**src/rtl/seq_detector_param.sv**
```systemverilog
// -----------------------------------------------------------------------------
// seq_detector_param
//   Moore serial sequence detector with a run-time programmable pattern
//   (1..MAX_LEN bits), overlapping / non-overlapping mode, an input qualifier
//   and a saturating match counter. The defaults detect "1001" without overlap.
//
// Ports
//   clk_i          clock, all logic on the rising edge
//   reset_i        synchronous active-high reset (restores DEF_* config)
//   din_i          serial data bit
//   din_valid_i    din_i is sampled only when high
//   cfg_load_i     one-cycle pulse: capture cfg_pattern_i/cfg_len_i/cfg_overlap_i
//   cfg_pattern_i  new pattern; bit [len-1] is the first bit, bit [0] the last
//   cfg_len_i      new pattern length
//   cfg_overlap_i  new mode: 1 = overlapping, 0 = non-overlapping
//   dout_o         registered match flag, high for one cycle per match
//   match_count_o  matches since reset / cfg_load, saturating
//   cfg_err_o      active config invalid (len 0 or > MAX_LEN), detection off
// -----------------------------------------------------------------------------
module seq_detector_param #(
    parameter int                 MAX_LEN     = 8,
    parameter int                 LEN_W       = 4,
    parameter int                 CNT_W       = 8,
    parameter logic [MAX_LEN-1:0] DEF_PATTERN = MAX_LEN'(8'h09),
    parameter int                 DEF_LEN     = 4,
    parameter bit                 DEF_OVERLAP = 1'b0
) (
    input  logic               clk_i,
    input  logic               reset_i,
    input  logic               din_i,
    input  logic               din_valid_i,
    input  logic               cfg_load_i,
    input  logic [MAX_LEN-1:0] cfg_pattern_i,
    input  logic [LEN_W-1:0]   cfg_len_i,
    input  logic               cfg_overlap_i,
    output logic               dout_o,
    output logic [CNT_W-1:0]   match_count_o,
    output logic               cfg_err_o
);

    localparam logic [LEN_W-1:0] MAX_LEN_V = LEN_W'(MAX_LEN);
    localparam logic [CNT_W-1:0] CNT_MAX   = {CNT_W{1'b1}};

    // Active configuration
    logic [MAX_LEN-1:0] pattern_q;
    logic [LEN_W-1:0]   len_q;
    logic               overlap_q;
    logic               cfg_err_q;

    // Detection state
    logic [MAX_LEN-1:0] hist_q, hist_d;
    logic [LEN_W-1:0]   fill_q, fill_d;
    logic [CNT_W-1:0]   count_q, count_d;
    logic               dout_q, dout_d;

    // Combinational helpers
    logic [MAX_LEN-1:0] hist_n_s;
    logic [MAX_LEN-1:0] mask_s;
    logic [LEN_W:0]     fill_inc_s;
    logic               match_s;
    logic               cfg_bad_s;

    // Match detection and next-state computation for history, fill, count, flag
    always_comb begin
        hist_n_s   = {hist_q[MAX_LEN-2:0], din_i};
        // Low len_q bits set; a shift of MAX_LEN or more yields an all-ones mask.
        mask_s     = ~({MAX_LEN{1'b1}} << len_q);
        fill_inc_s = {1'b0, fill_q} + {{LEN_W{1'b0}}, 1'b1};
        match_s    = din_valid_i && !cfg_err_q
                     && (fill_inc_s >= {1'b0, len_q})
                     && (((hist_n_s ^ pattern_q) & mask_s) == {MAX_LEN{1'b0}});
        cfg_bad_s  = (cfg_len_i == {LEN_W{1'b0}}) || (cfg_len_i > MAX_LEN_V);

        hist_d  = hist_q;
        fill_d  = fill_q;
        count_d = count_q;
        dout_d  = match_s;

        if (match_s && !overlap_q) begin
            // Non-overlapping: the next match must be built from fresh bits.
            hist_d = {MAX_LEN{1'b0}};
            fill_d = {LEN_W{1'b0}};
        end else if (din_valid_i) begin
            hist_d = hist_n_s;
            if (fill_q >= MAX_LEN_V) begin
                fill_d = fill_q;
            end else begin
                fill_d = fill_q + {{(LEN_W-1){1'b0}}, 1'b1};
            end
        end else begin
            // Gap: partial match is preserved.
            hist_d = hist_q;
            fill_d = fill_q;
        end

        if (match_s && (count_q != CNT_MAX)) begin
            count_d = count_q + {{(CNT_W-1){1'b0}}, 1'b1};
        end else begin
            count_d = count_q;
        end
    end

    // State registers: reset beats cfg_load, cfg_load ignores din on that cycle
    always_ff @(posedge clk_i) begin
        if (reset_i) begin
            pattern_q <= DEF_PATTERN;
            len_q     <= LEN_W'(DEF_LEN);
            overlap_q <= DEF_OVERLAP;
            cfg_err_q <= 1'b0;
            hist_q    <= {MAX_LEN{1'b0}};
            fill_q    <= {LEN_W{1'b0}};
            count_q   <= {CNT_W{1'b0}};
            dout_q    <= 1'b0;
        end else if (cfg_load_i) begin
            pattern_q <= cfg_pattern_i;
            len_q     <= cfg_len_i;
            overlap_q <= cfg_overlap_i;
            cfg_err_q <= cfg_bad_s;
            hist_q    <= {MAX_LEN{1'b0}};
            fill_q    <= {LEN_W{1'b0}};
            count_q   <= {CNT_W{1'b0}};
            dout_q    <= 1'b0;
        end else begin
            hist_q    <= hist_d;
            fill_q    <= fill_d;
            count_q   <= count_d;
            dout_q    <= dout_d;
        end
    end

    assign dout_o        = dout_q;
    assign match_count_o = count_q;
    assign cfg_err_o     = cfg_err_q;

endmodule

```
**config.mk**
```make
export PLATFORM = ihp-sg13g2
export DESIGN_NAME = seq_detector_param
export DESIGN_NICKNAME = d
export VERILOG_FILES = /design/src/rtl/seq_detector_param.sv
export SDC_FILE = /design/constraint.sdc
export NUM_CORES = 1
export LEC_CHECK = 0
export BUFFER_PORTS_ARGS = -buffer_cell sg13g2_buf_2
export CAP_MARGIN = 20
export CORE_MARGIN = 20
export CORE_UTILIZATION = 30
export DETAILED_ROUTE_END_ITERATION = 10
export GPL_TIMING_DRIVEN = 0
export PLACE_DENSITY_LB_ADDON = 0.1
export SYNTH_ARGS = -nofsm -noshare
export SYNTH_HDL_FRONTEND = slang
export SYNTH_SLANG_ARGS = --single-unit
export TNS_END_PERCENT = 20
```
**constraint.sdc**
```tcl
create_clock -name clk_i -period 1.4 [get_ports clk_i]
set_input_delay 0.14 -clock clk_i [delete_from_list [all_inputs] [get_ports clk_i]]
set_output_delay 0.14 -clock clk_i [all_outputs]
set_load 0.01 [all_outputs]
```
After elaboration in Yosys (flattened, before gate mapping)
Cells that the tools add are included.
Cells by class
  $add $sub $neg: 3
  multiply operators: 0
  div/mod/pow operators: 0
  $lt $le $gt $ge: 3
  eq/ne operators: 1
  shifts and indexed selects: 1
  muxes and demuxes: 0
  bitwise logic cells: 4
  reduce and logical (&&, ||, !) cells: 13
Operators by type and width (count)
  adder 8 x 1 -> 8 bit, second input constant: 1
  AND 8 bit: 1
  zero test 8 bit: 1
  inequality test 8 bit, second input constant: 1
  inverter 8 bit: 1
  << shifter 8 x 4 -> 8 bit, first input constant: 1
  bitwise XOR 8 bit: 1
  adder 4 x 1 -> 5 bit, second input constant: 1
  greater-or-equal comparator 5 x 4 -> 1 bit: 1
  logical AND 1 bit: 5
  adder 4 x 1 -> 4 bit, second input constant: 1
  greater-or-equal comparator 4 bit, second input constant: 1
  greater-than comparator 4 bit, second input constant: 1
  zero test 4 bit: 1
  OR reduction 3 bit: 1
  zero test 1 bit: 2
  AND reduction 2 bit: 1
  OR reduction 2 bit: 1
  logical OR 1 bit: 1
  inverter 1 bit: 1
Word-level totals
  bits in registers: 34
  bits in latches: 0
  bits in writable memories: 0
  bits in read-only memories: 0
  input bits: 18
  output and inout port bits: 10
  logic and storage cells: 33
  memories kept: 0

Longest topological paths before layout
Gate-level depths: netlist (run 1).
  word-level depth: 7
  gate-level depth with buffers: 9
  depth with buffers taken out: 7

Worst setup path before layout (run 1)
Ideal clock, no wire load.
  kind: register to register
  from: reg hist_q[5]
  to: reg fill_q[2]
  setup time: 0.119 ns
  arrival: 1.143 ns
  required time: 1.281 ns
  path slack: 0.138 ns
  cell stages (with the launch flop): 9
  cell sequence: dfrbpq_1 > xor2_1 > nor3_1 > o21ai_1 > a221oi_1 > nand3_1 > o21ai_1 > buf_4 > nor2_1
Between the ends
  word-level cells in the longest chain between the ends: 6
RTL lines
  start: declaration: RTL line 51  | logic [MAX_LEN-1:0] hist_q, hist_d;
  start signal: assignment: RTL line 110  | hist_q <= {MAX_LEN{1'b0}};
  start signal: assignment: RTL line 119  | hist_q <= {MAX_LEN{1'b0}};
  start signal: assignment: RTL line 124  | hist_q <= hist_d;
  bitwise XOR 8 bit: RTL line 71  | && (((hist_n_s ^ pattern_q) & mask_s) == {MAX_LEN{1'b0}});
  AND 8 bit: RTL line 71
  zero test 8 bit: RTL line 71
  logical AND 1 bit: RTL line 71
  logical AND 1 bit: RTL line 79  | if (match_s && !overlap_q) begin
  OR reduction 3 bit (no line)
  end signal: assignment: RTL line 111  | fill_q <= {LEN_W{1'b0}};
  end signal: assignment: RTL line 120  | fill_q <= {LEN_W{1'b0}};
  end signal: assignment: RTL line 125  | fill_q <= fill_d;
  end: declaration: RTL line 52  | logic [LEN_W-1:0] fill_q, fill_d;
No other way between the ends.
A chain may end at the register's enable or synchronous reset.

Final worst setup path (run 1)
  from: reg hist_q[5]
  to: reg count_q[4] (netlist: match_count_o[4])
Between the ends
  word-level cells in the longest chain between the ends: 5
RTL lines
  bitwise XOR 8 bit: RTL line 71
  AND 8 bit: RTL line 71
  zero test 8 bit: RTL line 71
  logical AND 1 bit: RTL line 71
  logical AND 1 bit: RTL line 96  | if (match_s && (count_q != CNT_MAX)) begin
  end signal: assignment: RTL line 112  | count_q <= {CNT_W{1'b0}};
  end signal: assignment: RTL line 121  | count_q <= {CNT_W{1'b0}};
  end signal: assignment: RTL line 126  | count_q <= count_d;
  end: declaration: RTL line 53  | logic [CNT_W-1:0] count_q, count_d;
No other way between the ends.

==> results of run 1 <==
power by group through the flow:
stage                     clock, µW  sequential, µW  combinational (µW)
final                           494            1350                 133
after global routing            556            1350                 150
after CTS                       517            1350                 133
after detailed placement          0            1370                 123
after global placement            0            1360                 119
after floorplan                   0            1360                80.0
Yosys cell counts (all sizes together):
master	instances	area, µm²
o21ai	13	118
nor2b	2	18.1
tiehi	1	7.26
or2	7	63.5
nor3	4	36.3
a221oi	1	14.5
a21oi	27	245
a22oi	3	32.5
buf	9	90.7
nand2	19	138
xnor2	9	131
or3	6	76.2
mux2	3	54.4
nand3b	1	12.7
nand2b	13	118
dfrbpq	34	1670
nand3	6	54.4
and2	9	81.6
xor2	5	72.6
nor2	18	131
and3	2	25.4
nand4	2	21.8
or4	2	29.0
inv	7	38.1
critical path, cell delays in order (launching register included):
cell	delay [ns]
dfrbpq_1	0.20
xor2_1	0.12
nor3_1	0.12
o21ai_1	0.08
a221oi_1	0.15
buf_2	0.12
nand4_1	0.13
buf_2	0.13
buf_8	0.08
or3_1	0.14
a21oi_2	0.08
repair_timing:
| action | CTS | global route |
|---|---|---|
| endpoints found under the setup margin | 16 | 18 |
| pin swaps | 10 | 7 |
| resized for setup | 11 | 8 |
| setup buffers | 14 | 5 |
final cells by class:
cell class,count,area (µm²),share of cell area
multi-input combinational,152,1500,0.363
clock inverter,6,32.7,0.00792
tie,34,247,0.0599
timing repair buffer,48,435,0.106
clock buffer,9,131,0.0317
sequential,34,1680,0.407
inverter,7,38.1,0.00924
buffer,8,67.1,0.0163
state kept, by name, indices dropped and copies added, names as in the netlist:
signal	flops
cfg_err_o	1
dout_o	1
fill_q	4
hist_q	7
len_q	4
match_count_o	8
overlap_q	1
pattern_q	8
layer usage:
metal	wire, µm	global-route usage	part of all wire	vias up
Metal5	0	0	0	-
Metal3	2550	0.0649	0.40	10
Metal1	-	-	-	861
Metal4	66	0	0.010	0
Metal2	3800	0.120	0.59	645
how the worst min path moves through the flow:
stage                             endpoint  slack, ns  depth (start not counted)
after floorplan               pattern_q[6]       0.19                          1
after global placement    match_count_o[7]       0.31                          2
after detailed placement         hist_q[6]       0.31                          2
after CTS                     pattern_q[1]       0.07                          3
after global routing          pattern_q[1]       0.06                          3
final                         pattern_q[1]       0.09                          3
cell usage in the layout, fill, tap and decap left out, drive strengths merged:
cell type,count
a21oi,27
a221oi,1
a22oi,3
and2,9
and3,2
buf,65
dfrbpq,34
inv,13
mux2,3
nand2,19
nand2b,13
nand3,6
nand3b,1
nand4,2
nor2,18
nor2b,2
nor3,4
o21ai,13
or2,7
or3,6
or4,2
tiehi,34
xnor2,9
xor2,5
stage by stage:
| step | power, µW | TNS (ns) | hold slack [ns] |
|---|---|---|---|
| finish | 1980 | -0.505 | 0.0876 |
| global route | 2060 | -2.01 | 0.0618 |
| global placement | 1480 | -2.01 | 0.305 |
| CTS | 2000 | -0.433 | 0.0723 |
| detailed placement | 1490 | -3.95 | 0.308 |
| floorplan | 1440 | 0 | 0.193 |
cells by family (layout without fill, tap and decap cells):
group,count (synthesis),count (layout),share of synthesized area
and+or+nand+nor,91,91,0.246
xor gates and xnor gates,14,14,0.0621
muxes,3,3,0.0166
buffers and inverters,16,78,0.0393
AOI/OAI and AO/OA,44,44,0.125
other,1,34,0.00222
DFF,34,34,0.509
==> results by group, run 1 <==
Floorplan
  • Core area: 10200 µm²
  • Die Ht: 144 µm
  • Row cnt: 26
  • DIE AREA: 20900 µm²
  • Initial Util: 0.320
  • Tap Count: 0
  • Horiz. Die Dim: 144 µm
  • Ports: 28

Worst setup path
  • WS Path Type: flop to flop
  • Worst Path Max Fanout: 8
  • Worst Path Required: 1.50 ns
  • Worst reg-to-reg path cell count: 10
  • CP endpoint: match_count_o[4]
  • CP Capture Type: flop
  • CP Data Arrival Time: 1.58 ns
  • FF-to-FF End: match_count_o[4]
  • Startpoint Class: flop
  • R2R setup slack: -0.08 ns
  • Critical Path Source: hist_q[5]
  • RR Startpoint: hist_q[5]

Placement
  • Dpl cells: 269
  • Post-DP HPWL: 4.63 mm
  • GPL Wtd Cong: 0.482
  • IO Port Bufs: 26
  • Place WS: -0.342 ns
  • Post-place instance area: 3800 µm²

STA
  • Unrepaired setup endpoints after global routing: true
  • Max Freq: 678 MHz
  • Final Max Slew Viols: 0
  • Max-fanout violation count: 0
  • Final setup fails: 17
  • Final Hold Viols: 0
  • Final period util: 1.05
  • Actual slew at the worst max-slew pin: 0.199 ns
  • Clk_skew: 0.00247 ns
  • Final worst setup slack: -0.0758 ns
  • Fin crit period: 1.48 ns
  • Slew HR: 0.921

Global routing
  • Initial antenna violation count: 0
  • GR Util All Layers: 0.0446
  • First-pass GRT wire length: 10.2 mm
  • Largest net degree at the start of global routing: 9
  • Vias in the first global route: 1580
  • Total gr overflow: 0

Logic synthesis
  • Synth Warn #: 1
  • Post-synth cell types: 27
  • Synth Area per Inst: 16.1 µm²
  • Netlist Area Pre-Place: 3270 µm²
  • Cells after Synth: 203
  • Synthesized flop and latch total: 34
  • Sequential element share of the synthesized area: 0.509

Routing
  • WL/cell: 21.5 µm
  • First-pass detailed-route iteration total: 4
  • Routed vias: 1516
  • Drt total wl: 6.41 mm
  • Post-route DRC: 0
  • Drt first-iter violations: 57
  • Final ANT Viol Nets: 0
  • Vias per Instance: 5.09

Flow run
  • Max-cap check violation count: 0

Power
  • Switching power: 332 µW
  • Maximum vdd drop: 2870 µV
  • Sequential Power Share: 0.683
  • Power per Cell Area: 480 nW/µm²
  • Internal Dissipation: 1650 µW
  • Comb power frac: 0.067
  • Sw frac: 0.168
  • Clock power share: 0.250
  • Leak pwr: 0.393 µW

Finish
  • N_diodes: 0
  • Design area: 4120 µm²
  • Share of post-route cells with drive strength above 1: 0.178
  • Utilization after layout: 0.403
  • Final Non-Filler Cells: 298
  • P&R area growth vs syn: 25.9%
  • Fillers: 669
  • Layout net count: 312

Outcome
  • Status: finished with violations
  • Failing checks: negative setup slack

Clock tree
  • CTS tree: built
  • Clock sink count: 34
  • H-tree depth: 3
  • Cts bufs inserted: 9
  • Clock buffer depth: 2
  • Post-CTS Hold Buffers: 0
  • Worst-Skew Late Latency: 0.23 ns
  • Clk slew on worst S/H paths: 0.04 ns
  • Root Buffer: buf_4

Hold path
  • Worst hold path class: input pin to flop
  • Worst min-delay path startpoint: cfg_pattern_i[1]
No activity file was read; power rests on OpenSTA's default activity.
==> inputs of run 2 (changes only) <==
Settings changed: RECOVER_POWER set to 100.
==> results by group, run 2 (synthesis gave the netlist of run 1 again) <==
Outcome
  • Status: finished with violations
  • Failing checks: negative setup slack

Floorplan
  • Die Ht: 144 µm (unchanged)
  • Horiz. Die Dim: 144 µm (unchanged)
  • Tap Count: 0 (unchanged)
  • Row cnt: 26 (unchanged)
  • DIE AREA: 20900 µm² (unchanged)
  • Initial Util: 0.320 (unchanged)
  • Ports: 28 (unchanged)
  • Core area: 10200 µm² (unchanged)

Power
  • Internal Dissipation: 1650 µW (about the same)
  • Sw frac: 0.168 (+0.000561)
  • Sequential Power Share: 0.683 (about the same)
  • Maximum vdd drop: 2870 µV (about the same)
  • Final Power: 1980 µW (about the same)
  • Switching power: 333 µW (+0.35%)
  • Comb power frac: 0.067 (about the same)
  • Clock power share: 0.250 (about the same)
  • Power per Cell Area: 482 nW/µm² (+0.51%)
  • Leak pwr: 0.393 µW (about the same)

STA
  • Slew HR: 0.921 (about the same)
  • Final setup fails: 18 (+1)
  • Final worst setup slack: -0.0867 ns (-0.0110 ns)
  • Actual slew at the worst max-slew pin: 0.197 ns (-0.00135 ns)
  • Final period util: 1.06 (+0.00782)
  • Clk_skew: 0.00238 ns (-0.0000910 ns)
  • Fin crit period: 1.49 ns (+0.0110 ns)
  • Final Hold Viols: 0 (unchanged)
  • Max-fanout violation count: 0 (unchanged)
  • Final Max Slew Viols: 0 (unchanged)
  • Unrepaired setup endpoints after global routing: true
  • TNS Setup: -0.703 ns (-0.199 ns)
  • Max Freq: 673 MHz (-0.74%)

Worst setup path
  • Worst Path Max Fanout: 8 (unchanged)
  • CP delay by family, top: simple AND/OR/NAND/NOR gates
  • Worst Path Required: 1.50 ns (about the same)
  • Slowest CP cell: dfrbpq_1
  • Startpoint Class: flop
  • CP cell instances: xor2_1 > nor3_1 > o21ai_1 > a221oi_1 > buf_1 > nand4_1 > buf_2 > buf_8 > or3_1 > a21oi_2
  • WS Path Type: flop to flop
  • Crit-path max cell delay: 0.20 ns (about the same)
  • CP Data Arrival Time: 1.59 ns (about the same)
  • CP Capture Type: flop
  • Crit path buf inv count: 3 (unchanged)

Finish
  • Share of post-route cells with drive strength above 1: 0.141 (-0.0369)
  • Fillers: 673 (+0.60%)
  • Utilization after layout: 0.401 (-0.00195)
  • P&R area growth vs syn: 25.3%
  • Most frequent cells in the layout: 34 x tiehi, 33 x buf_1, 28 x dfrbpq_1
  • Design area: 4100 µm² (-0.48%)
  • N_diodes: 0 (unchanged)
  • Most common cell after layout, fill and taps aside: tiehi
  • Layout net count: 312 (unchanged)

Routing
  • Metal2 Wirelength: 3.80 mm (about the same)
  • Metal3 WL: 2.54 mm (-0.12%)
  • Drt total wl: 6.41 mm (about the same)
  • Final ANT Viol Nets: 0 (unchanged)
  • WL/cell: 21.5 µm (about the same)
  • Routed vias: 1519 (+0.20%)
  • First-pass detailed-route iteration total: 4 (unchanged)
  • Vias per Instance: 5.10 (+0.20%)
  • Drt first-iter violations: 52 (-8.8%)
  • Metal4 routed WL: 70 µm (+6.1%)
  • Post-route DRC: 0 (unchanged)

Flow run
  • Max-cap check violation count: 0 (unchanged)

Placement
  • Post-DP HPWL: 4.63 mm (unchanged)
  • Post-place instance area: 3800 µm² (unchanged)
  • GPL Wtd Cong: 0.482 (unchanged)
  • IO Port Bufs: 26 (unchanged)

Global routing
  • First-pass GRT wire length: 10.2 mm (unchanged)
  • Largest net degree at the start of global routing: 9 (unchanged)
  • Initial antenna violation count: 0 (unchanged)
  • GR Util All Layers: 0.0446 (unchanged)
  • Vias in the first global route: 1580 (unchanged)
  • Total gr overflow: 0 (unchanged)

Clock tree
  • Clock sink count: 34 (unchanged)
  • Root Buffer: buf_4
  • Clock buffer depth: 2 (unchanged)
  • Cts bufs inserted: 9 (unchanged)
  • CTS tree: built
  • Worst-Skew Late Latency: 0.23 ns (about the same)
  • Clk slew on worst S/H paths: 0.04 ns (about the same)
  • H-tree depth: 3 (unchanged)

Hold path
  • Worst hold path class: input pin to flop
## run 2: cell types whose count changed in the layout (fill, tap and decap cells not counted)
| cell | delta |
|---|---|
| buf_2 | -11 |
| buf_1 | +11 |
## run 2: layout make-up
| class | instances | area [µm²] | share of cell area |
|---|---|---|---|
| plain buffers | 8 | 67.1 | 0.0164 |
| clock buffers | 9 | 131 | 0.0318 |
| clock inverters | 6 | 32.7 | 0.00796 |
| inverters | 7 | 38.1 | 0.00929 |
| multi-input cells | 152 | 1500 | 0.364 |
| flip-flops and latches | 34 | 1680 | 0.409 |
| tie cells | 34 | 247 | 0.0602 |
| repair buffers | 48 | 415 | 0.101 |
## run 2: power by group through the flow
stage / sequential [µW] / combinational (µW) / clock (µW)
2_1_floorplan: 1360 / 80.0 / 0
3_3_place_gp: 1360 / 119 / 0
3_5_place_dp: 1370 / 123 / 0
4_1_cts: 1350 / 133 / 517
5_1_grt: 1350 / 149 / 556
6_report: 1350 / 132 / 495
## run 2: metal layers
layer / up-vias / global-route usage / share of wire
Metal5: - / 0 / 0
Metal3: 13 / 0.0649 / 0.40
Metal1: 863 / - / -
Metal2: 643 / 0.120 / 0.59
Metal4: 0 / 0 / 0.011
## run 2: worst reg2reg max path: stages (launching register included)
cell and delay, ns:
dfrbpq_1 0.20, xor2_1 0.12, nor3_1 0.12, o21ai_1 0.08
a221oi_1 0.15, buf_1 0.13, nand4_1 0.14, buf_2 0.13
buf_8 0.08, or3_1 0.14, a21oi_2 0.08
## run 2: final timing paths
path	cells after the start	slack, ns	end	from
worst min register to register	2	0.31	hist_q[6]	hist_q[6]
worst max register to register	10	-0.09	match_count_o[4]	hist_q[5]
worst max-delay path	10	-0.09	match_count_o[4]	hist_q[5]
worst min-delay path	3	0.09	pattern_q[6]	cfg_pattern_i[6]
## run 2: what timing repair did
item,in CTS,in global routing
pin swaps,10,7
resized for setup,11,8
setup buffers,14,5
endpoints found under the setup margin,16,18
hold buffers,0,0
## run 2: metrics by stage
stage | hold WS [ns] | worst slack [ns] | cells
3_5_place_dp | 0.308 | -0.342 | 269
2_1_floorplan | 0.193 | 0.138 | 236
3_3_place_gp | 0.305 | -0.153 | 262
5_1_grt | 0.0618 | -0.169 | 298
6_report | 0.0857 | -0.0867 | 298
4_1_cts | 0.0723 | -0.0898 | 297
